**src/rtl/imem_arbiter.sv**
```systemverilog
// imem_arbiter: single-port arbiter and sequencer for the 256x16 program memory.
// The memory is shared between the CPU instruction-fetch port (read-only) and
// the boot loader port (read/write). After reset, the block serves only the
// loader. When ld_done is seen, it moves to RUN and arbitrates cycle by cycle.
// Read data returns exactly one cycle after the grant.
//
// Optional feature: define IMEM_ARB_RR_EN to resolve RUN-state contention
// round-robin. With the macro undefined, the loader always wins.
module imem_arbiter #(
    parameter int ADDR_W  = 8,
    parameter int DATA_W  = 16,
    parameter int STALL_W = 16
) (
    input  logic               clk,
    input  logic               rst,
    input  logic               fetch_req,
    input  logic [ADDR_W-1:0]  fetch_addr,
    output logic               fetch_gnt,
    output logic               fetch_rvalid,
    output logic [DATA_W-1:0]  fetch_rdata,
    input  logic               ld_req,
    input  logic               ld_we,
    input  logic [ADDR_W-1:0]  ld_addr,
    input  logic [DATA_W-1:0]  ld_wdata,
    output logic               ld_gnt,
    output logic               ld_rvalid,
    output logic [DATA_W-1:0]  ld_rdata,
    input  logic               ld_done,
    output logic               boot,
    output logic               mem_en,
    output logic               mem_we,
    output logic [ADDR_W-1:0]  mem_addr,
    output logic [DATA_W-1:0]  mem_wdata,
    input  logic [DATA_W-1:0]  mem_rdata,
    output logic [STALL_W-1:0] stall_cnt
);

    typedef enum logic {
        ST_BOOT = 1'b0,
        ST_RUN  = 1'b1
    } state_t;

    state_t               state_q, state_d;
    logic                 boot_q, boot_d;
    logic                 fetch_rd_q, fetch_rd_d;
    logic                 ld_rd_q, ld_rd_d;
    logic [STALL_W-1:0]   stall_q, stall_d;

    logic                 run;
    logic                 fetch_elig;
    logic                 ld_elig;
    logic                 contend;
    logic                 fetch_gnt_c;
    logic                 ld_gnt_c;

    localparam logic [STALL_W-1:0] STALL_ONE = {{(STALL_W-1){1'b0}}, 1'b1};

`ifdef IMEM_ARB_RR_EN
    // 0 = favour fetch under contention, 1 = favour loader
    logic rr_q, rr_d;
`endif

    // Eligibility: loader always, fetch only in RUN; nothing while in reset
    always_comb begin
        run        = (state_q == ST_RUN);
        ld_elig    = ld_req & ~rst;
        fetch_elig = fetch_req & run & ~rst;
        contend    = ld_elig & fetch_elig;
    end

`ifdef IMEM_ARB_RR_EN
    // Grant selection with round-robin tie-break on contention cycles
    always_comb begin
        ld_gnt_c    = 1'b0;
        fetch_gnt_c = 1'b0;
        if (contend) begin
            ld_gnt_c    = rr_q;
            fetch_gnt_c = ~rr_q;
        end else begin
            ld_gnt_c    = ld_elig;
            fetch_gnt_c = fetch_elig;
        end
    end

    // Pointer moves only when both contended, to favour whoever just lost
    always_comb begin
        rr_d = rr_q;
        if (contend) begin
            rr_d = fetch_gnt_c;
        end
    end

    // Round-robin pointer register
    always_ff @(posedge clk) begin
        if (rst) begin
            rr_q <= 1'b0;
        end else begin
            rr_q <= rr_d;
        end
    end
`else
    // Grant selection with fixed priority: loader beats fetch
    always_comb begin
        ld_gnt_c    = ld_elig;
        fetch_gnt_c = fetch_elig & ~ld_elig;
    end
`endif

    // Memory drive muxed from whichever requester holds the grant; zero when idle
    always_comb begin
        fetch_gnt = fetch_gnt_c;
        ld_gnt    = ld_gnt_c;
        mem_en    = fetch_gnt_c | ld_gnt_c;
        mem_we    = ld_gnt_c & ld_we;
        mem_addr  = '0;
        mem_wdata = '0;
        if (ld_gnt_c) begin
            mem_addr  = ld_addr;
            mem_wdata = ld_wdata;
        end else if (fetch_gnt_c) begin
            mem_addr  = fetch_addr;
        end
    end

    // Next-state logic: BOOT exits on ld_done, RUN is left only through reset
    always_comb begin
        state_d = state_q;
        boot_d  = boot_q;
        case (state_q)
            ST_BOOT: begin
                if (ld_done) begin
                    state_d = ST_RUN;
                    boot_d  = 1'b0;
                end
            end
            ST_RUN: begin
                state_d = ST_RUN;
                boot_d  = 1'b0;
            end
            default: begin
                state_d = ST_BOOT;
                boot_d  = 1'b1;
            end
        endcase
    end

    // FSM state with registered boot flag
    always_ff @(posedge clk) begin
        if (rst) begin
            state_q <= ST_BOOT;
            boot_q  <= 1'b1;
        end else begin
            state_q <= state_d;
            boot_q  <= boot_d;
        end
    end

    // Owner tag: record which requester was granted a read (writes leave no tag)
    always_comb begin
        fetch_rd_d = fetch_gnt_c;
        ld_rd_d    = ld_gnt_c & ~ld_we;
    end

    // Owner tag register; reset drops any outstanding read response
    always_ff @(posedge clk) begin
        if (rst) begin
            fetch_rd_q <= 1'b0;
            ld_rd_q    <= 1'b0;
        end else begin
            fetch_rd_q <= fetch_rd_d;
            ld_rd_q    <= ld_rd_d;
        end
    end

    // Read response steering: only the owner sees memory data
    always_comb begin
        fetch_rvalid = fetch_rd_q;
        ld_rvalid    = ld_rd_q;
        fetch_rdata  = fetch_rd_q ? mem_rdata : '0;
        ld_rdata     = ld_rd_q ? mem_rdata : '0;
        boot         = boot_q;
    end

    // Stall counter: count cycles with a fetch request but no grant, saturating
    always_comb begin
        stall_d = stall_q;
        if (fetch_req && !fetch_gnt_c && !(&stall_q)) begin
            stall_d = stall_q + STALL_ONE;
        end
    end

    // Stall counter register
    always_ff @(posedge clk) begin
        if (rst) begin
            stall_q <= '0;
        end else begin
            stall_q <= stall_d;
        end
    end

    assign stall_cnt = stall_q;

endmodule

```
**config.mk**
```make
export PLATFORM = ihp-sg13g2
export DESIGN_NAME = imem_arbiter
export DESIGN_NICKNAME = d
export VERILOG_FILES = /design/src/rtl/imem_arbiter.sv
export SDC_FILE = /design/constraint.sdc
export NUM_CORES = 1
export LEC_CHECK = 0
export BUFFER_PORTS_ARGS = -buffer_cell sg13g2_buf_2
export CELL_PAD_IN_SITES_DETAIL_PLACEMENT = 1
export CELL_PAD_IN_SITES_GLOBAL_PLACEMENT = 1
export CORE_AREA = 30 30 124 127
export CTS_CLUSTER_SIZE = 7
export DETAILED_ROUTE_END_ITERATION = 10
export DIE_AREA = 0 0 154 157
export PLACE_DENSITY_LB_ADDON = 0.1
export SLEW_MARGIN = 30
export SYNTH_ARGS = -nofsm -noshare
export SYNTH_HDL_FRONTEND = slang
export SYNTH_SLANG_ARGS = --single-unit
```
**constraint.sdc**
```tcl
create_clock -name clk -period 2.56 [get_ports clk]
set_clock_uncertainty 0.2 [all_clocks]
set_input_delay 0.384 -clock clk [delete_from_list [all_inputs] [get_ports clk]]
set_output_delay 0.384 -clock clk [all_outputs]
set_load 0.02 [all_outputs]
```
-- After elaboration in Yosys (flattened, before gate mapping)
Cells that the tools add are included.
- add/subtract/negate cells: 1
- equal/unequal tests: 1
- muxes and demuxes: 9
- bitwise operators: 11
- reduce and logical (&&, ||, !) cells: 5
- operators with widths (kind ; number):
    $mux W16 ; 3
    $add A16 B1 Y16 const B ; 1
    $mux W8 ; 2
    $reduce_and A16 Y1 ; 1
    $and A1 B1 Y1 ; 6
    $not A1 Y1 ; 4
    $pmux W1 S2 ; 2
    $logic_and A1 B1 Y1 ; 2
    $logic_not A1 Y1 ; 2
    $mux W1 ; 2
    $ne A2 B2 Y1 const B ; 1
    $or A1 B1 Y1 ; 1
- flip-flop bits (word level): 20
- bits of input ports: 54
- logic and storage cells: 32

-- Depth between registers and ports, before layout
Gate-level depths: netlist of the first run.
- depth after elaboration: 7
- depth in mapped cells: 5
- depth with buffers taken out: 4

-- Worst setup path before layout of the first run
Ideal clock, no wire load.
- kind: input port to output port
- start: in rst
- end: out mem_wdata[10]
- data arrival time: 1.027 ns
- required time: 1.976 ns
- path slack: 0.949 ns
- stages: 5
- path buffers: 3
- cell sequence: buf_2 -> nor2b_1 -> buf_2 -> buf_1 -> and2_1
- cells in the longest elaborated chain, start to end: 3
- ends and longest elaborated chain (item ; line ; text):
    start, declared ; 15 ; input logic rst,
    $not A1 Y1 ; 66 ; ld_elig = ld_req & ~rst;
    $and A1 B1 Y1 ; 66 ;
    named net ld_gnt ; 25 ; output logic ld_gnt,
    $mux W16 ; 117 ; if (ld_gnt_c) begin
    end, declared ; 33 ; output logic [DATA_W-1:0] mem_wdata,
The timed path passes the listed nets, and every way through them passes these cells.

-- Final worst setup path of the first run
- start: in ld_req
- end: out mem_wdata[10]
- cells in the longest elaborated chain, start to end: 2
- ends and longest elaborated chain (item ; line ; text):
    start, declared ; 21 ; input logic ld_req,
    $and A1 B1 Y1 ; 66 ;
    $mux W16 ; 117 ;
No other way between the ends.

==> metrics.csv, run 1 <==
metric;value;unit
row count;25;
CP Buf/Inv Count;4;
cell area after layout;4020;µm²
YS warnings;1;
n_diodes;0;
Die W;154;µm
Synth cell types;25;
cell area after synthesis;2630;µm²
Placement Cell Area;3950;µm²
Via Count;1784;
Max Slew Vio Count;0;
vias in the first global route;1817;
routed len/inst;30.4;µm
Mean Syn Cell Area;13.5;µm²
H-tree depth;2;
RSZ-0062 raised after global routing;false;
status;complete, no violations;
die area;24200;µm²
Overall Global Routing Usage;5.83;%
HPWL Detailed;9.56;mm
Critical Path Source Type;primary input;
actual slew at the worst max-slew pin;470;ps
CTS tree;done;
clock tree buffer depth;2;
first-pass GRT wire length;14.9;mm
min-delay src;ld_we;
Lkg Pwr;288;nW
Slew headroom;81.3;%
ys flop type;dfrbpq_1;
pre-CTS setup slack;729;ps
f_max;551;MHz
Routability Congestion;0.605;
CP Cell Sequence;buf_2 -> nor2b_1 -> buf_1 -> buf_1 -> and2_1 -> buf_2;
number of routed nets with antenna violations;0;
max-fanout violation count;0;
Final nets;408;
IO Count;133;
Post-CTS Setup Inserts;0;
Die Y;157;µm
fin crit share;70.9;%
final WL;10.7;mm
WHS Path Cells;2;
share of cells above drive strength 1;39.5;%
Cells after Synth;195;
# setup viols final;0;
worst r2r src;stall_cnt[3];
CP Max Fanout;8;
largest net degree at the start of global routing;9;
Critical Path RT;1980;ps
Post-route DRC;0;
crit-path max cell delay;210;ps
kind of critical path;primary input to output port;
clock insertion delay at the later pin of the skew report;180;ps
Hold Buf Count CTS;0;
core area;8850;µm²
register area share after synthesis;37.3;%
CTS buffer count;5;
max_cap viols;0;
CP top delay family;buffers and inverters;
clock-pin slew on the worst setup and hold paths;40;ps
DRT Pass-1 Iters;4;
Synth Register Bits;20;
Crit path arrival time;1230;ps
total gr overflow;0;
Reg2Reg Depth;4;
non-filler instance count after layout;352;
fin worst setup slack;745;ps
Hold Path End;ld_rvalid;
initial antenna violation count;0;
initial cell density of the core;29.7;%
VDD IR-drop max;2.01;mV
initial DRC count;109;
Area growth syn-to-layout;53.1;%
placed insts;347;
slowest CP cell;nor2b_1;
Tap Count;0;
TritonCTS Sinks;20;
reg2reg end;stall_cnt[10];
CTS Root Cell;buf_4;
Tmin final;1810;ps
Worst setup EP type;output port;
# fillers;685;
setup TNS;0;ps
PD cells;170;nW/µm²
final hold viol count;0;
WHS;116;ps
r2r setup slk;960;ps
post_cts resized;0;
vias per cell;5.07;
Min-Delay Path Class;primary input to flip-flop;
PortBufs;132;
-- where the power goes --
part,internal [mW],switching [mW]
combinational,0.0510,0.0630
clock,0.0718,0.0675
sequential,0.427,0.00396
total,0.550,0.134
-- state kept, by name, indices dropped and copies added, names as in the netlist --
name	cells
stall_cnt	16
fetch_rvalid	1
boot	1
ld_rvalid	1
run	1
-- cell type report --
type	instances	area, µm²	share of cell area, %
Inverter	17	92.5	2.30
Clock buffer	5	72.6	1.81
Multi-Input combinational cell	145	1440	35.8
Tie cell	20	145	3.61
Sequential cell	20	980	24.4
Timing Repair Buffer	145	1290	32.1
-- kinds of logic after synthesis --
| family | after synthesis | share of synthesized area (%) |
|---|---|---|
| buffers and inverters | 29 | 7.67 |
| AO/OA/AOI/OAI | 27 | 10.8 |
| AND/OR/NAND/NOR | 111 | 39.1 |
| multiplexers | 7 | 4.84 |
| other | 1 | 0.276 |
| flip-flops | 20 | 37.3 |
-- per-stage QoR --
| step | power (mW) | util [%] |
|---|---|---|
| global route | 0.713 | 45.4 |
| CTS | 0.694 | 45.4 |
| floorplan | 0.487 | - |
| global placement | 0.549 | 44.6 |
| detailed placement | 0.551 | 44.6 |
| finish | 0.685 | 45.4 |
-- Yosys cell counts (2+ instances only) --
| cell type | count | area, µm² |
|---|---|---|
| a21oi_1 | 9 | 81.6 |
| a221oi_1 | 4 | 58.1 |
| a22oi_1 | 8 | 86.8 |
| and2_1 | 51 | 463 |
| and3_1 | 3 | 38.1 |
| buf_1 | 6 | 43.5 |
| buf_2 | 4 | 36.3 |
| buf_4 | 2 | 29.0 |
| dfrbpq_1 | 20 | 980 |
| inv_1 | 17 | 92.5 |
| mux2_1 | 7 | 127 |
| nand2_1 | 4 | 29.0 |
| nand3_1 | 4 | 36.3 |
| nand4_1 | 5 | 54.4 |
| nor2_1 | 15 | 109 |
| nor2b_1 | 8 | 72.6 |
| nor3_1 | 8 | 72.6 |
| nor3_2 | 2 | 32.7 |
| nor4_1 | 7 | 76.2 |
| o21ai_1 | 5 | 45.4 |
| or2_1 | 2 | 18.1 |
-- cells in the final DEF (no fill, tap or decap), drive strengths merged --
cell / Yosys / routed
and4: 1 / 1
nand2: 4 / 4
nand4: 5 / 5
nand2b: 1 / 1
nor2: 15 / 15
o21ai: 5 / 5
nor4: 7 / 7
a221oi: 4 / 4
a21oi: 9 / 9
or2: 2 / 2
a21o: 1 / 1
nor2b: 8 / 8
and2: 51 / 51
buf: 12 / 150
nor3: 10 / 10
mux2: 7 / 7
and3: 3 / 3
inv: 17 / 17
nand3: 4 / 4
a22oi: 8 / 8
dfrbpq: 20 / 20
tiehi: 1 / 20
-- worst max-delay path by stage --
| stage | startpoint | end | slack, ps | cells past startpoint |
|---|---|---|---|---|
| after floorplan | rst | mem_wdata[10] | 950 | 5 |
| after global placement | ld_req | mem_wdata[9] | 770 | 6 |
| after detailed placement | ld_req | mem_wdata[10] | 730 | 6 |
| after CTS | ld_req | mem_wdata[10] | 730 | 6 |
| after global routing | rst | mem_wdata[7] | 630 | 6 |
| final | ld_req | mem_wdata[10] | 750 | 6 |
-- routing by layer --
metal	share of wire, %	wire length, µm	GRT usage (%)
Metal4	0.51	55	0
Metal3	40	4240	8.21
Metal2	60	6390	16.1
Metal5	0	0	0
Note: power is estimated with default switching activity, not from simulation.
==> run 2, diff against run 1 <==
Settings changed: CORE_AREA 30 30 124 127 to 30 30 127 130, DIE_AREA 0 0 154 157 to 0 0 157 160.
Clock period 2.56 ns to 1.9 ns, I/O delays scaled along.
==> metrics.csv, run 2 (synthesis gave the netlist of run 1 again) <==
metric;value;unit;change
Die Y;160;µm;was 157 µm
IO Count;133;;unchanged
clock share of power;20.5;%;was 20.4%
Min-Delay Path Class;primary input to flip-flop;;unchanged
max_cap viols;0;;unchanged
most frequent cells in the layout;buf_2 (132), and2_1 (51), dfrbpq_1 (20), tiehi (20);;was buf_2 (132), and2_1 (51), dfrbpq_1 (20), tiehi (20), inv_1 (17)
# setup viols final;0;;unchanged
HPWL Detailed;9.61;mm;was 9.56 mm
DRT Pass-1 Iters;4;;unchanged
cell area after layout;4060;µm²;was 4020 µm²
PD cells;228;nW/µm²;was 170 nW/µm²
setup TNS;0;ps;unchanged
f_max;591;MHz;
first-pass GRT wire length;14.9;mm;about the same
Worst setup EP type;output port;;unchanged
Routed Metal2 length;6.01;mm;was 6.39 mm
Lkg Pwr;322;nW;was 288 nW
share of cells above drive strength 1;39.2;%;was 39.5%
Comb pwr share;16.8;%;was 16.6%
area occupied by multi-input gates;1440;µm²;unchanged
commonest non-fill, non-tap cell in the layout;buf_2;;unchanged
placed insts;352;;was 347
Tmin final;1690;ps;
routed wl Metal3;4.63;mm;was 4.24 mm
total gr overflow;0;;unchanged
status;complete, no violations;;unchanged
Crit path arrival time;1210;ps;was 1230 ps
vias in the first global route;1890;;was 1817
clock-pin slew on the worst setup and hold paths;40;ps;about the same
uppermost routed layer;Metal4;;unchanged
Critical Path RT;1410;ps;was 1980 ps
CTS Root Cell;buf_4;;unchanged
final WL;10.8;mm;was 10.7 mm
H-tree depth;2;;unchanged
RSZ-0062 raised after global routing;false;;unchanged
CP Buf/Inv Count;5;;was 4
Max Slew Vio Count;0;;unchanged
most used cell, CP;buf_2;;
kind of critical path;primary input to output port;;unchanged
clock insertion delay at the later pin of the skew report;190;ps;was 180 ps
Post-CTS Setup Inserts;0;;unchanged
final hold viol count;0;;unchanged
Final nets;413;;was 408
Largest register FFs;16;;unchanged
CTS buffer count;5;;unchanged
Die W;157;µm;was 154 µm
CP Max Fanout;8;;unchanged
row count;26;;was 25
Slew headroom;88.1;%;was 81.3%
PortBufs;132;;unchanged
clock tree buffer depth;2;;unchanged
sw frac;19.8;%;was 19.6%
actual slew at the worst max-slew pin;299;ps;was 470 ps
Critical Path Source Type;primary input;;unchanged
Via Count;1812;;was 1784
sequential share of power;62.8;%;was 63.0%
CP Cell Sequence;buf_2 -> nor2b_1 -> buf_4 -> buf_1 -> a22oi_1 -> inv_1 -> buf_2;;was buf_2 -> nor2b_1 -> buf_1 -> buf_1 -> and2_1 -> buf_2
post_cts resized;0;;unchanged
TritonCTS Sinks;20;;unchanged
initial antenna violation count;0;;unchanged
routed len/inst;30.1;µm;was 30.4 µm
slowest CP cell;nor2b_1;;unchanged
n_diodes;0;;unchanged
Area growth syn-to-layout;54.7;%;was 53.1%
internal cell power;0.743;mW;was 0.550 mW
largest net degree at the start of global routing;9;;unchanged
max-fanout violation count;0;;unchanged
non-filler instance count after layout;357;;was 352
core area;9480;µm²;was 8850 µm²
number of routed nets with antenna violations;0;;unchanged
Hold Buf Count CTS;0;;unchanged
CP top delay family;buffers and inverters;;unchanged
# fillers;742;;was 685
Overall Global Routing Usage;5.56;%;was 5.83%
Placement Cell Area;3990;µm²;was 3950 µm²
die area;25100;µm²;was 24200 µm²
Reg area;980;µm²;unchanged
Metal4 WL;112;µm;was 55 µm
Post-route DRC;0;;unchanged
fin crit share;89.1;%;
Tap Count;0;;unchanged
initial DRC count;64;;was 109
Routability Congestion;0.618;;was 0.605
initial cell density of the core;27.7;%;was 29.7%
crit-path max cell delay;280;ps;was 210 ps
VDD IR-drop max;1.13;mV;was 2.01 mV
switching pwr;0.183;mW;was 0.134 mW
CTS tree;done;;unchanged
vias per cell;5.08;;was 5.07
## run 2: layer usage
layer,track usage [%],vias up
Metal4,0,0
Metal2,14.1,825
Metal1,-,975
Metal3,8.66,12
Metal5,0,-
## run 2: through the flow
step / utilization (%) / hold slack [ps] / total power, mW / worst slack (ps)
floorplan: - / 136 / 0.656 / 487
global placement: 42.0 / 109 / 0.742 / 331
detailed placement: 42.1 / 103 / 0.745 / 176
CTS: 42.8 / 10.5 / 0.936 / 176
global route: 42.8 / 2.78 / 0.959 / 78.8
finish: 42.8 / 15.7 / 0.926 / 208
## run 2: path summary, 6_finish.rpt
check | startpoint | endpoint | slack (ps) | cells after the start
max | ld_req | mem_addr[6] | 210 | 7
min | ld_we | ld_rvalid | 20 | 2
max reg2reg | stall_cnt[10] | stall_cnt[14] | 490 | 5
min reg2reg | boot | boot | 110 | 1
## run 2: power groups by stage
stage               Combinational, mW  Clock, mW  Sequential [mW]
floorplan                      0.0658          0            0.590
global placement                0.154          0            0.588
detailed placement              0.157          0            0.588
CTS                             0.157      0.198            0.581
global route                    0.169      0.209            0.581
finish                          0.155      0.190            0.581
## run 2: final cells by class
type | instances | share of cell area [%]
clock buffers | 5 | 1.79
inverters | 17 | 2.28
multi-input cells | 145 | 35.4
flip-flops and latches | 20 | 24.1
tie cells | 20 | 3.57
repair buffers | 150 | 32.9
==> run 3, diff against run 2 <==
Settings changed: ABC_AREA set to 1, CORE_AREA 30 30 127 130 to 30 30 130 133, DIE_AREA 0 0 157 160 to 0 0 160 163, SLEW_MARGIN 30 to 5.
==> metrics.csv, run 3 <==
metric;value;unit;change
Final nets;489;;was 413
CP Max Fanout;4;;was 8
HPWL Detailed;9.65;mm;was 9.61 mm
Area growth syn-to-layout;59.5;%;was 54.7%
n_diodes;0;;unchanged
XOR/XNOR Fraction of Synth Area;5.63;%;was 0%
Tap Count;0;;unchanged
Crit path arrival time;1630;ps;was 1210 ps
routed len/inst;25.6;µm;was 30.1 µm
register area share after synthesis;34.5;%;was 37.3%
most frequent cells in the layout;buf_2 (133), nand2_1 (57), inv_1 (55);;was buf_2 (132), and2_1 (51), dfrbpq_1 (20), tiehi (20)
non-filler instance count after layout;436;;was 357
Lkg Pwr;327;nW;was 322 nW
Synth cell types;22;;was 25
initial antenna violation count;0;;unchanged
Die Y;163;µm;was 160 µm
vias per cell;4.44;;was 5.08
Critical Path Source Type;flip-flop;;was primary input
cell area after layout;4520;µm²;was 4060 µm²
max_cap viols;0;;unchanged
number of routed nets with antenna violations;0;;unchanged
DRT Pass-1 Iters;4;;unchanged
Critical Path RT;1760;ps;was 1410 ps
post-synth top area share;34.5;%;was 37.3%
# setup viols final;0;;unchanged
Placement Cell Area;4250;µm²;was 3990 µm²
clock insertion delay at the later pin of the skew report;190;ps;about the same
IO Count;133;;unchanged
final WL;11.1;mm;was 10.8 mm
initial cell density of the core;28.0;%;was 27.7%
max-fanout violation count;0;;unchanged
Largest register FFs;16;;unchanged
row count;27;;was 26
f_max;565;MHz;was 591 MHz
Die W;160;µm;was 157 µm
Slew headroom;87.5;%;was 88.1%
Post-route DRC;0;;unchanged
# fillers;822;;was 742
CTS buffer count;5;;unchanged
Min-Delay Path Class;primary input to flip-flop;;unchanged
Overall Global Routing Usage;5.61;%;was 5.56%
synth top area cells;dfrbpq_1 (35%), nand2_1 (15%), inv_1 (11%);;was dfrbpq_1 (37%), and2_1 (18%), mux2_1 (4.8%)
core area;10100;µm²;was 9480 µm²
PortBufs;132;;unchanged
top cells by count, synth;nand2_1 (59), inv_1 (55), dfrbpq_1 (20), nor2b_1 (17);;was and2_1 (51), dfrbpq_1 (20), inv_1 (17), nor2_1 (15), a21oi_1 (9)
cell with the most instances after synthesis;nand2_1;;was and2_1
TritonCTS Sinks;20;;unchanged
largest net degree at the start of global routing;9;;unchanged
Synth Register Bits;20;;unchanged
main combinational cell family by area after synthesis;simple AND/OR/NAND/NOR gates;;unchanged
total gr overflow;0;;unchanged
fin crit share;93.2;%;was 89.1%
commonest non-fill, non-tap cell in the layout;buf_2;;unchanged
kind of critical path;flip-flop to flip-flop;;was primary input to output port
placed insts;412;;was 352
ys flop type;dfrbpq_1;;unchanged
clock-pin slew on the worst setup and hold paths;40;ps;about the same
PD cells;231;nW/µm²;was 228 nW/µm²
Max Slew Vio Count;0;;unchanged
status;complete, no violations;;unchanged
final hold viol count;0;;unchanged
Via Count;1935;;was 1812
VDD IR-drop max;3.54;mV;was 1.13 mV
actual slew at the worst max-slew pin;314;ps;was 299 ps
Tmin final;1770;ps;was 1690 ps
mux cell area share after synthesis;0;%;was 4.84%
largest area contributor in the netlist;dfrbpq_1;;unchanged
WHS;33.1;ps;was 15.7 ps
die area;26100;µm²;was 25100 µm²
H-tree depth;2;;unchanged
YS warnings;1;;unchanged
share of cells above drive strength 1;38.3;%;was 39.2%
Mean Syn Cell Area;11.4;µm²;was 13.5 µm²
Worst setup EP type;flip-flop;;was output port
Compound-Gate Fraction of Synth Area;6.14;%;was 10.8%
CTS tree;done;;unchanged
Routability Congestion;0.588;;was 0.618
initial DRC count;93;;was 64
vias in the first global route;2058;;was 1890
cell area after synthesis;2840;µm²;was 2630 µm²
Cells after Synth;248;;was 195
first-pass GRT wire length;15.6;mm;was 14.9 mm
CTS Root Cell;buf_4;;unchanged
clock tree buffer depth;2;;unchanged
simple-gate area share of the yosys netlist;38.6;%;was 39.1%
## run 3: logic make-up (layout without fill, tap and decap cells)
logic type / after synthesis / count (layout)
XOR/XNOR: 11 / 11
buffers and inverters: 67 / 236
flip-flops: 20 / 20
AO/OA/AOI/OAI: 19 / 19
other: 1 / 20
AND/OR/NAND/NOR: 130 / 130
## run 3: per-stage QoR
step	utilization [%]	TNS, ps	worst slack, ps	total power [mW]
after detailed placement	41.9	0	29.4	0.822
after floorplan	-	-0.0163	-0.0163	0.717
after global placement	41.9	0	141	0.819
final	44.6	0	130	1.04
after global routing	44.6	-316	-48.9	1.10
after CTS	42.8	0	10.1	1.04
## run 3: per-layer routing
layer | vias to the layer above | global-route usage [%] | wire length (µm)
Metal4 | 0 | 0 | 42
Metal3 | 4 | 8.24 | 4420
Metal1 | 1105 | - | -
Metal5 | - | 0 | 0
Metal2 | 826 | 15.0 | 6680
## run 3: path summary, 6_finish.rpt
check | depth (start not counted) | endpoint | slack [ps] | startpoint
setup / recovery | 11 | stall_cnt[12] | 130 | stall_cnt[0]
hold / removal | 2 | fetch_rvalid | 30 | ld_req
setup reg to reg | 11 | stall_cnt[12] | 130 | stall_cnt[0]
hold reg to reg | 2 | fetch_rvalid | 100 | run
## run 3: cell type report
| cell class | instances | area [µm²] | share of cell area (%) |
|---|---|---|---|
| Timing Repair Buffer | 171 | 1520 | 33.5 |
| Multi-Input combinational cell | 160 | 1460 | 32.2 |
| Sequential cell | 20 | 987 | 21.8 |
| Inverter | 57 | 325 | 7.18 |
| Tie cell | 20 | 145 | 3.21 |
| Clock buffer | 8 | 94.3 | 2.09 |
## run 3: what timing repair did
item / in CTS / in global routing
hold endpoints to repair: 0 / 1
setup buffers: 0 / 15
hold buffers: 0 / 1
resized for setup: 0 / 10
endpoints found under the setup margin: 0 / 14
## run 3: critical path: stages, from the launching register on
cell and delay, ps:
dfrbpq_2 200, nand2_2 60, nor3_2 110, nand4_1 150, nor3_2 110, nand4_1 170, nor3_2 110, nand3_1 170
nand2_2 140, buf_8 110, nand2_1 60, a21oi_2 60
## run 3: power by group
| group | total, mW | internal, mW | switching, mW |
|---|---|---|---|
| registers | 0.604 | 0.592 | 0.0116 |
| logic | 0.223 | 0.101 | 0.122 |
| clock network | 0.217 | 0.115 | 0.102 |
| total | 1.04 | 0.807 | 0.235 |
